<file path="src/rtl/mux_serializer.sv">
// rtl/mux_serializer.sv - parallel-in serial-out stage driving one bit per transfer through a select mux

// Parameterized bit-select mux: y = data[sel]
module mux #(
  parameter int p_sel_width = 2
) (
  input  logic [2**p_sel_width-1:0] data,
  input  logic [p_sel_width-1:0]    sel,
  output logic                      y
);

  assign y = data[sel];

endmodule

module mux_serializer #(
  parameter int p_sel_width = 2,
  parameter int p_msb_first = 0
) (
  input  logic                      i_w_clk,
  input  logic                      i_w_reset,
  input  logic [2**p_sel_width-1:0] i_w_data,
  input  logic                      i_w_valid,
  output logic                      o_w_ready,
  output logic                      o_w_bit,
  output logic [p_sel_width-1:0]    o_w_sel,
  output logic                      o_w_bit_valid,
  input  logic                      i_w_bit_ready,
  output logic                      o_w_last,
  output logic                      o_w_busy
);

  localparam int c_w = 2**p_sel_width;

  // First and final bit index of a word, depending on shift direction
  localparam logic [p_sel_width-1:0] c_start = (p_msb_first != 0) ? {p_sel_width{1'b1}} : '0;
  localparam logic [p_sel_width-1:0] c_end   = (p_msb_first != 0) ? '0 : {p_sel_width{1'b1}};

  typedef enum logic {
    st_idle,
    st_shift
  } state_t;

  state_t                   state_q;
  logic [c_w-1:0]           word_q;
  logic [p_sel_width-1:0]   sel_q;
  logic [p_sel_width-1:0]   sel_step;
  logic                     last_q;
  logic                     valid_q;
  logic                     busy_q;
  logic                     accept;
  logic                     bit_xfer;

  // Next index in the shift direction; never wraps because c_end terminates the word
  assign sel_step = (p_msb_first != 0) ? (sel_q - 1'b1) : (sel_q + 1'b1);

  // Ready while idle, or in the last-bit cycle when the consumer takes that bit (no bubble)
  assign o_w_ready = !i_w_reset &&
                     ((state_q == st_idle) ||
                      ((state_q == st_shift) && last_q && i_w_bit_ready));

  assign accept   = i_w_valid && o_w_ready;
  assign bit_xfer = valid_q && i_w_bit_ready;

  // Serializer FSM: capture on accept, step sel on each bit transfer
  always_ff @(posedge i_w_clk or posedge i_w_reset) begin
    if (i_w_reset) begin
      state_q <= st_idle;
      word_q  <= '0;
      sel_q   <= c_start;
      last_q  <= 1'b0;
      valid_q <= 1'b0;
      busy_q  <= 1'b0;
    end else begin
      case (state_q)
        st_idle: begin
          if (accept) begin
            word_q  <= i_w_data;
            sel_q   <= c_start;
            last_q  <= 1'b0;
            valid_q <= 1'b1;
            busy_q  <= 1'b1;
            state_q <= st_shift;
          end
        end
        st_shift: begin
          if (bit_xfer) begin
            if (!last_q) begin
              sel_q  <= sel_step;
              last_q <= (sel_step == c_end);
            end else if (accept) begin
              word_q <= i_w_data;
              sel_q  <= c_start;
              last_q <= 1'b0;
            end else begin
              sel_q   <= c_start;
              last_q  <= 1'b0;
              valid_q <= 1'b0;
              busy_q  <= 1'b0;
              state_q <= st_idle;
            end
          end
        end
        default: begin
          state_q <= st_idle;
          sel_q   <= c_start;
          last_q  <= 1'b0;
          valid_q <= 1'b0;
          busy_q  <= 1'b0;
        end
      endcase
    end
  end

  mux #(.p_sel_width(p_sel_width)) u_mux (
    .data (word_q),
    .sel  (sel_q),
    .y    (o_w_bit)
  );

  assign o_w_sel       = sel_q;
  assign o_w_last      = last_q;
  assign o_w_bit_valid = valid_q;
  assign o_w_busy      = busy_q;

endmodule

</file>
<file path="config.mk">
export PLATFORM = asap7
export DESIGN_NAME = mux_serializer
export DESIGN_NICKNAME = d
export VERILOG_FILES = /design/src/rtl/mux_serializer.sv
export SDC_FILE = /design/constraint.sdc
export NUM_CORES = 1
export LEC_CHECK = 0
export ABC_AREA = 1
export BUFFER_PORTS_ARGS = -buffer_cell BUFx2_ASAP7_75t_R
export CAP_MARGIN = 20
export CORE_UTILIZATION = 53
export CORNER = BC
export DETAILED_ROUTE_END_ITERATION = 6
export PLACE_DENSITY = 0.79
export SYNTH_ARGS = -nofsm -noshare
export SYNTH_HDL_FRONTEND = slang
export SYNTH_SLANG_ARGS = --single-unit
export TNS_END_PERCENT = 50
</file>
<file path="constraint.sdc">
# times in ps, capacitances in fF
create_clock -name i_w_clk -period 210 [get_ports i_w_clk]
set_clock_uncertainty 5 [all_clocks]
set_input_delay 21 -clock i_w_clk [delete_from_list [all_inputs] [get_ports i_w_clk]]
set_output_delay 21 -clock i_w_clk [all_outputs]
set_load 1 [all_outputs]
</file>
Yosys cells after proc, flatten, opt, wreduce, memory -nomap -nowiden
Cells that the tools add are included.
{ "op_classes": {"addsub": 1, "n_lt_le_gt_ge": 1, "n_mux": 23, "bitwise": 1, "n_reduce_logical": 10, "eq_ne": 5} }
{ "op_table": {"columns": ["op", "count"], "rows": [
  ["$mux W4", 3],
  ["$mux W1", 11],
  ["$pmux W4 S2", 1],
  ["$mux W2", 3],
  ["$pmux W1 S2", 3],
  ["$logic_and A1 B1 Y1", 5],
  ["$ne A2 B1 Y1 const B", 2],
  ["$ne A2 B2 Y1 const B", 2],
  ["$pmux W2 S2", 1],
  ["$reduce_and A2 Y1", 2],
  ["$reduce_and A4 Y1", 1],
  ["$lt A2 B3 Y1 const B", 1],
  ["$add A2 B1 Y2 const B", 1],
  ["$bmux W1 S2", 1],
  ["$eq A2 B2 Y1 const B", 1],
  ["$logic_not A1 Y1", 1],
  ["$logic_or A1 B1 Y1", 1],
  ["$not A1 Y1", 1]
]} }
{ "word_totals": {"register_bits": 9, "out_inout_bits": 7, "word_cells": 46} }

Depth between registers and ports, before layout
Gate-level depths: netlist of the first run.
{ "logic_depth": {"depth_word": 9, "ltp_mapped": 7, "ltp_nobuf": 7} }

By module
From an unflattened synthesis of the first run, not the netlist that was laid out.
{ "unflattened": {"cells_unflattened": 79, "area_unflattened_um2": 10.541} }
{ "modules_own_cells": {"columns": ["module", "instances", "seq_area_each_um2", "area_per_inst_um2", "cells_each"], "rows": [
  ["mux_serializer", 1, 3.412, 9.521, 67],
  ["mux", 1, 0.000, 1.021, 12]
]} }

Least setup slack after synthesis of the first run
Ideal clock, no wire load.
{ "synth_path": {"kind": "reg2reg", "from": "register state_q", "to": "register sel_q[1], in the netlist o_w_sel[1]", "setup_slack_ps": 55.2, "n_path_buf": 1, "stages_incl_launch_ff": 8, "arrival_time_ps": 134.8, "required_ps": 190.0, "path_cell_list": "DFFASRHQNx1 BUFx6f INVx5 AOI21x1 NAND3x2 AOI21x1 NAND2x1 NAND2x1"} }
{ "synth_between": {"elab_chain_len": 7, "word_cells_on_any_way": 10, "classes_between": "eq/ne (2); mux (1); bitwise (1); reduce/logical (6)"} }
{ "synth_lines": {"columns": ["item", "line", "rtl"], "rows": [
  ["start: declaration", "44", "state_t state_q;"],
  ["start signal: assignment", "68", "state_q <= st_idle;"],
  ["start signal: assignment", "83", "state_q <= st_shift;"],
  ["start signal: assignment", "100", "state_q <= st_idle;"],
  ["$logic_and A1 B1 Y1 (2 in series)", "60", "((state_q == st_shift) && last_q && i_w_bit_ready));"],
  ["$logic_or A1 B1 Y1", "59", "((state_q == st_idle) ||"],
  ["$logic_and A1 B1 Y1", "58", "assign o_w_ready = !i_w_reset &&"],
  ["$logic_and A1 B1 Y1", "62", "assign accept = i_w_valid && o_w_ready;"],
  ["$ne A2 B2 Y1 (no source line)", null, null],
  ["$reduce_and A2 Y1 (no source line)", null, null],
  ["end signal: assignment", "70", "sel_q <= c_start;"],
  ["end signal: assignment", "79", "sel_q <= c_start;"],
  ["end signal: assignment", "89", "sel_q <= sel_step;"],
  ["end: declaration", "46", "logic [p_sel_width-1:0] sel_q;"]
]} }
Several ways; a longest one is shown, not always the timed one.
A chain may end at the register's enable or synchronous reset.

Worst setup path after layout of the first run
{ "layout_path": {"from": "register state_q", "to": "output o_w_ready"} }
{ "layout_between": {"elab_chain_len": 4, "word_cells_on_any_way": 5, "classes_between": "bitwise (1); reduce/logical (4)"} }
{ "layout_lines": {"columns": ["item", "line", "rtl"], "rows": [
  ["$logic_and A1 B1 Y1 (2 in series)", "60", null],
  ["$logic_or A1 B1 Y1 *", "59", null],
  ["$logic_and A1 B1 Y1 *", "58", null],
  ["end: declaration", "24", "output logic o_w_ready,"]
]} }
Every way passes the cells marked *; elsewhere a longest branch is shown, timed or not.

==> results of run 1 <==
-- routing by layer --
metal / vias up / GRT usage / wire length [µm] / share of wire
M1: 255 / - / - / -
M2: 344 / 0.102 / 51 / 0.33
M3: 32 / 0.123 / 78 / 0.51
M4: 15 / 0.0248 / 12 / 0.078
M5: 0 / 0.0376 / 11 / 0.072
M6: 0 / 0 / 0 / 0
M7: - / 0 / 0 / 0
-- cell usage after synthesis --
| cell type | instances |
|---|---|
| NAND2x2 | 2 |
| TIEHIx1 | 1 |
| AND4x1 | 1 |
| NAND2x1 | 5 |
| NAND3x2 | 1 |
| OA21x2 | 2 |
| INVx2 | 3 |
| INVx1 | 13 |
| INVx5 | 1 |
| OAI21x1 | 12 |
| NOR2x1 | 5 |
| AO21x1 | 4 |
| NOR2x2 | 4 |
| DFFASRHQNx1 | 9 |
| BUFx2 | 2 |
| AOI21x1 | 3 |
| BUFx6f | 1 |
-- power by group --
part | leakage, nW | switching (mW) | internal (mW)
logic | 4.30 | 0.0875 | 0.0678
registers | 0.979 | 0.0251 | 0.0778
clock network | 0.174 | 0.0229 | 0.0252
total | 5.46 | 0.135 | 0.171
-- cell type report --
cell class	instances	area, µm²	area share
multi-input combinational	39	4.45	0.383
sequential	9	3.41	0.294
timing repair buffer	19	1.40	0.121
inverter	17	0.846	0.0729
tap	28	0.816	0.0704
tie	9	0.394	0.0339
clock buffer	4	0.292	0.0251
-- registers in the layout, summed over array words and instances (netlist names) --
signal	count
o_w_sel	2
state_q	1
word_q	4
o_w_last	1
o_w_busy	1
-- logic make-up after synthesis --
family,share of synthesized area
AOI/OAI and AO/OA,0.255
buffers and inverters,0.126
and+or+nand+nor,0.237
DFF,0.377
other,0.00484
-- stage by stage --
step,utilization,hold slack (ps),power (mW),std cells
finish,0.758,1.06,0.306,125
global route,0.758,2.70,0.318,125
CTS,0.758,1.40,0.308,125
detailed placement,0.720,29.1,0.259,117
global placement,0.720,28.8,0.257,117
floorplan,-,14.4,0.226,77
-- worst max-delay path: stages, from the launching register on --
cell         delay, ps
DFFASRHQNx1         71
NOR2x1              34
NOR2x1              17
BUFx2               17
-- how the worst min path moves through the flow --
stage	start	end	depth (start not counted)
final	i_w_reset	o_w_last$_DFFE_PP0P_	2
after global routing	i_w_reset	word_q[2]$_DFFE_PP0P_	2
after CTS	i_w_reset	o_w_last$_DFFE_PP0P_	2
after detailed placement	i_w_data[2]	word_q[2]$_DFFE_PP0P_	3
after global placement	i_w_data[3]	word_q[3]$_DFFE_PP0P_	3
after floorplan	i_w_reset	o_w_busy$_DFFE_PP0P_	1
-- timing repair --
| action | in CTS | in global routing |
|---|---|---|
| resized for setup | 0 | 0 |
| hold buffers | 4 | 0 |
| endpoints found under the hold margin | 4 | 0 |
==> results.yml, run 1 <==
outcome:
  status: "complete, no violations"
routing:
  dr.first_iter.drc_count: 9
  dr.pass1.iters: 2
  wl_per_cell_um: 1.22
  via_per_inst: 5.17
  postRouteAntennaNets: 0
  drc: 0
  drt_wl_total_um: 153
  vias: 646
final_layout:
  n_antenna_cell: 0
  layout-drive-gt1-share: 0.371
  final_cell_mix: "22 x BUFx2, 13 x INVx1, 12 x OAI21x1"
  final_common_cell: "BUFx2"
  syn2layout_area_growth_pct: 28.4
  fillers: 92
  nNetsFinal: 106
  finalInstanceArea_um2: 11.6
timing:
  fin_crit_sh: 0.926
  finalCriticalPeriod_ps: 194
  tns_ps: 0
  rsz0062_at_grt: "false"
  setup_slack_ps: 15.6
  timing.final.max_slew_violations: 0
  setup_viol: 0
  hold_viol: 0
  slew_headroom: 0.773
  max_freq_mhz: 5140
  tightestPinTransition_ps: 72.6
placement:
  pre_cts_ws_ps: 31.3
  gp_congestion: 0.507
  dp_hpwl_um: 126
  numPortBuffers: 14
  dpl_cell_area_um2: 11.0
synth:
  synth.cell_area_um2: 9.04
  synth_top_area_cell: "DFFASRHQNx1"
  synth_seq_area_share: 0.377
  synth_cell_types: 17
  syn_inst: 69
  netlist.area_leader.share: 0.377
  ys_ff_latch: 9
  synth_area_per_cell_um2: 0.131
  synth_area_leaders: "DFFASRHQNx1 38%, OAI21x1 15%, NOR2x2 6.5%"
  yosys_warnings: 1
cts:
  clk_pin_slew_ps: 14
  ctsHtreeMaxLevel: 1
  cts_buffer_depth: 2
  postCtsSetupRepairBufs: 0
  clock_sinks: 9
  root_buffer: "BUFx2"
  cts_tree: "done"
  numCtsBuffers: 3
  clk_latency_ps: 29
floorplanning:
  num_rows: 14
  die_width_um: 6.13
  start_util: 0.591
  dieArea_um2: 37.6
  dieHeight_um: 6.13
  core_um2: 15.3
  io_pins: 15
hold_path:
  hold_class: "primary input to async pin"
global_route:
  grt_pass1_wl_um: 254
  grt_pass1_vias: 626
  grt_max_degree: 11
  grt_overflow: 0
  track_usage: 0.0586
worst_setup_path:
  crit_start: "state_q$_DFF_PP0_"
  timing.rr.start: "state_q$_DFF_PP0_"
  cp-start-kind: "flop"
  ff2ff_path_depth: 6
  ff2ff_setup_slack_ps: 30
  reg2reg_to: "o_w_sel[1]$_DFFE_PP0P_"
  crit_path_end_kind: "output pin"
  arrival_ps: 168
  endpoint: "o_w_ready"
  required_ps: 184
  critPathKind: "flop to output pin"
  path_max_fanout: 6
pwr:
  power.density_mw_per_mm2: 26400
  vdd_drop_max_mv: 6.51
  leakage_nw: 5.46
flow_run:
  drv_cap: 0
Power figures use the tool's default switching activity.
==> inputs of run 2 (changes only) <==
Settings changed: ABC_AREA 1 to unset, CORE_AREA set to 1 1 5.1 5.3, CORE_UTILIZATION 53 to unset, CTS_CLUSTER_SIZE set to 25, DIE_AREA set to 0 0 6.1 6.3, PLACE_DENSITY 0.79 to 0.74.
==> results.yml, run 2 <==
outcome:
  status: "complete, no violations"
timing:
  timing.final.max_slew_violations: 0
  hold_viol: 0
  max_freq_mhz: 5490
  tns_ps: 0
  slew_headroom: 0.827
  setup_viol: 0
  tightestPinTransition_ps: 55.5
  rsz0062_at_grt: "false"
  finalCriticalPeriod_ps: 182
  fin_crit_sh: 0.867
global_route:
  grt_pass1_vias: 533
  track_usage: 0.0453
  grt_overflow: 0
  grt_max_degree: 13
  grt_pass1_wl_um: 215
routing:
  vias: 578
  postRouteAntennaNets: 0
  via_per_inst: 5.07
  wl_per_cell_um: 1.12
  drt_wl_total_um: 128
  dr.pass1.iters: 2
  dr.first_iter.drc_count: 33
  drc: 0
floorplanning:
  core_um2: 16.4
  die_width_um: 6.10
  num_rows: 15
  dieHeight_um: 6.30
  start_util: 0.482
  dieArea_um2: 38.4
  io_pins: 15
final_layout:
  final_common_cell: "BUFx2"
  nNetsFinal: 93
  n_antenna_cell: 0
  final_cell_mix: "23 x BUFx2, 9 x DFFASRHQNx1, 9 x TIEHIx1"
  regMostFlops: "word_q"
  largest_reg_flops: 4
  syn2layout_area_growth_pct: 32.1
  layout-drive-gt1-share: 0.476
  finalNonFillerCells: 114
synth:
  yosys_warnings: 1
  synth_area_leaders: "DFFASRHQNx1 43%, AO21x1 7.7%, OA21x2 7.7%"
  ys_ff_latch: 9
  async_flop_share: 1.00
  netlist.area_leader.share: 0.432
  synth_top_area_cell: "DFFASRHQNx1"
  synth_seq_area_share: 0.432
  synth_ff_type: "DFFASRHQNx1"
  synth_area_per_cell_um2: 0.141
  syn_inst: 56
  synth.cell_area_um2: 7.90
  synth_cell_types: 23
  yosys-top-cells-count: "9 x DFFASRHQNx1, 7 x AO21x1, 6 x OA21x2"
  yosysMostFrequentCell: "DFFASRHQNx1"
placement:
  gp_congestion: 0.466
  numPortBuffers: 14
  dp_hpwl_um: 102
  dp.cells: 105
hold_path:
  hold_class: "primary input to async pin"
cts:
  cts_buffer_depth: 2
  numCtsBuffers: 3
  clock_sinks: 9
  cts_tree: "done"
  cts_resized: 0
  root_buffer: "BUFx2"
  ctsHtreeMaxLevel: 1
  clk_pin_slew_ps: 13
  clk_latency_ps: 29
pwr:
  leakage_nw: 5.04
  power.density_mw_per_mm2: 25500
  vdd_drop_max_mv: 8.29
  power_mw: 0.266
worst_setup_path:
  ff2ff_path_depth: 3
  path_max_fanout: 7
  crit_path_end_kind: "output pin"
  timing.rr.start: "state_q$_DFF_PP0_"
  crit_start: "o_w_sel[0]$_DFFE_PP0P_"
  arrival_ps: 156
  required_ps: 184
  cp-start-kind: "flop"
  critPathKind: "flop to output pin"
flow_run:
  drv_cap: 0
==> run 2: cell types whose count changed in the layout (fill, tap and decap cells not counted), moves of 4 or more <==
cell and change:
OAI21x1 -9, INVx1 -8, NOR2x1 -4, OA21x2 +4
NOR2x2 -4
==> run 2: final timing paths <==
path | end | slack [ps]
max | o_w_bit | 28
min | word_q[1]$_DFFE_PP0P_ | 4
max reg2reg | word_q[1]$_DFFE_PP0P_ | 63
min reg2reg | o_w_last$_DFFE_PP0P_ | 40
max in group asynchronous | word_q[2]$_DFFE_PP0P_ | 184
min in group i_w_clk | state_q$_DFF_PP0_ | 5
==> run 2: area by class of cell <==
type | count | area (µm²)
fill | 97 | 5.96
multi-input combinational | 33 | 3.50
sequential | 9 | 3.41
timing repair buffer | 19 | 1.39
tap | 30 | 0.875
inverter | 10 | 0.583
tie | 9 | 0.394
clock buffer | 4 | 0.292
==> run 2: cell families (layout without fill, tap and decap cells) <==
group,count (synthesis),count (layout),share of synthesized area
compound gates,20,20,0.275
simple gates,13,13,0.168
buf+inv,13,33,0.120
flops,9,9,0.432
other cells,1,9,0.00554
==> run 2: metal layers <==
layer  GRT usage  wire, µm
M2        0.0938        45
M3        0.0683        57
M4        0.0264        12
M5        0.0413        12
M6             0         0
M7             0         0
==> run 2: power by group <==
part	internal (mW)	switching, mW	total [mW]
logic	0.0670	0.0462	0.113
registers	0.0840	0.0205	0.105
clock network	0.0252	0.0230	0.0481
total	0.176	0.0897	0.266
==> run 2: per-stage QoR <==
| step | instance area, µm² | worst slack, ps | utilization | hold WS (ps) |
|---|---|---|---|---|
| final | 10.4 | 28.0 | 0.636 | 3.80 |
| after global routing | 10.4 | 22.6 | 0.636 | 4.50 |
| after CTS | 10.1 | 27.2 | 0.619 | 0.885 |
| after detailed placement | 9.78 | 59.4 | 0.596 | 25.5 |
| after global placement | 9.78 | 60.9 | 0.596 | 25.5 |
| after floorplan | 8.25 | 71.8 | - | 13.6 |
==> run 2: critical path, cell delays in order, from the launching register on <==
cell,delay [ps]
DFFASRHQNx1,63
NAND2x1,8
OA211x2,26
AO21x1,16
BUFx2,14
==> run 2: what timing repair did <==
action | in CTS | in global routing
hold buffers | 1 | 4
hold endpoints to repair | 9 | 4
setup buffers | 0 | 0
==> inputs of run 3 (changes only) <==
Settings changed: CTS_BUF_LIST set to BUFx8_ASAP7_75t_R.
==> results.yml, run 3 (synthesized netlist as in run 2, its figures left out) <==
outcome:
  status: "complete, no violations"
worst_setup_path:
  cp-start-kind: "flop"
  required_ps: 184
  path_max_fanout: 7
  crit_path_end_kind: "output pin"
  critPathKind: "flop to output pin"
  ff2ff_setup_slack_ps: 64
  arrival_ps: 158
cts:
  numCtsBuffers: 3
  cts_buffer_depth: 2
  root_buffer: "BUFx8"
  postCtsSetupRepairBufs: 0
  clock_sinks: 9
  ctsHtreeMaxLevel: 1
  cts_resized: 0
  clk_pin_slew_ps: 8
  clk_latency_ps: 32
  cts_tree: "done"
timing:
  finalCriticalPeriod_ps: 184
  setup_slack_ps: 26.3
  rsz0062_at_grt: "false"
  tns_ps: 0
  hold_viol: 0
  setup_viol: 0
  max_freq_mhz: 5440
  tightestPinTransition_ps: 55.6
  slew_headroom: 0.826
  timing.final.max_slew_violations: 0
  fin_crit_sh: 0.875
final_layout:
  final_common_cell: "BUFx2"
  nNetsFinal: 93
  syn2layout_area_growth_pct: 35.6
  regMostFlops: "word_q"
  n_antenna_cell: 0
  largest_reg_flops: 4
  layout-drive-gt1-share: 0.464
  fillers: 94
  final_cell_mix: "19 x BUFx2, 9 x DFFASRHQNx1, 9 x TIEHIx1"
placement:
  gp_congestion: 0.466
  numPortBuffers: 14
  dp_hpwl_um: 102
  pre_cts_ws_ps: 59.4
pwr:
  switchingPower_mw: 0.0915
  swShare: 0.297
  pwr-share-clk: 0.292
  power.density_mw_per_mm2: 28800
  power.share.combinational: 0.367
  sequentialPowerShare: 0.341
  vdd_drop_max_mv: 9.69
  p_int_mw: 0.217
  leakage_nw: 5.34
global_route:
  grt_overflow: 0
  grt_pass1_vias: 549
  grt_max_degree: 13
  grt_pass1_wl_um: 220
  track_usage: 0.0448
hold_path:
  hold_class: "primary input to async pin"
floorplanning:
  num_rows: 15
  dieArea_um2: 38.4
  die_width_um: 6.10
  start_util: 0.482
  dieHeight_um: 6.30
  io_pins: 15
  core_um2: 16.4
routing:
  postRouteAntennaNets: 0
  dr.pass1.iters: 2
  vias: 565
  wl_per_cell_um: 1.11
  via_per_inst: 4.96
  dr.first_iter.drc_count: 48
  drt_wl_total_um: 127
  drc: 0
flow_run:
  drv_cap: 0
run 3: cell types whose count changed in the layout (fill, tap and decap cells not counted):
cell / before / now
INVx1: 5 / 6
BUFx2: 23 / 19
BUFx8: 0 / 3
run 3: what timing repair did:
action,in CTS,in global routing
endpoints found under the setup margin,0,0
hold buffers,5,0
endpoints found under the hold margin,13,0
run 3: worst max-delay path, stage by stage, from the launching register on:
cell and delay, ps:
DFFASRHQNx1 62, NAND2x1 8, OA211x2 26, AO21x1 16, BUFx2 14
run 3: area by class of cell:
class | count | area [µm²] | area share
sequential | 9 | 3.41 | 0.318
timing repair buffer | 19 | 1.39 | 0.129
clock buffer | 3 | 0.525 | 0.0490
multi-input combinational | 33 | 3.50 | 0.327
tap | 30 | 0.875 | 0.0816
clock inverter | 1 | 0.0437 | 0.00408
inverter | 10 | 0.583 | 0.0544
tie | 9 | 0.394 | 0.0367
run 3: path summary, 6_finish.rpt:
kind	start	to	depth (start not counted)
worst max-delay path	o_w_sel[0]$_DFFE_PP0P_	o_w_bit	4
worst min-delay path	i_w_reset	word_q[1]$_DFFE_PP0P_	3
worst max register to register	state_q$_DFF_PP0_	word_q[2]$_DFFE_PP0P_	3
worst min register to register	o_w_last$_DFFE_PP0P_	o_w_last$_DFFE_PP0P_	1
max in group asynchronous	i_w_reset	word_q[2]$_DFFE_PP0P_	3
min in group i_w_clk	i_w_valid	state_q$_DFF_PP0_	3
run 3: per-layer routing:
layer  routed length, µm  track usage  vias to the layer above
M2                    46       0.0938                      289
M1                     -            -                      233
M4                    11       0.0229                       10
M6                     0            0                        0
M3                    59       0.0749                       33
M5                    10       0.0326                        0
M7                     0            0                        -
run 3: metrics by stage:
step | hold slack [ps] | power, mW | instances | util | area, µm²
after global placement | 25.5 | 0.217 | 105 | 0.596 | 9.78
after detailed placement | 25.5 | 0.218 | 105 | 0.596 | 9.78
after CTS | 2.99 | 0.310 | 114 | 0.653 | 10.7
after global routing | 3.70 | 0.318 | 114 | 0.653 | 10.7
final | 2.17 | 0.308 | 114 | 0.653 | 10.7
after floorplan | 13.6 | 0.202 | 64 | - | 8.25
run 3: power by group through the flow:
stage / Clock (mW) / Sequential (mW) / Combinational [mW]
floorplan: 0 / 0.0975 / 0.104
global placement: 0 / 0.106 / 0.111
detailed placement: 0 / 0.106 / 0.112
CTS: 0.0905 / 0.105 / 0.114
global route: 0.0930 / 0.107 / 0.119
finish: 0.0901 / 0.105 / 0.113
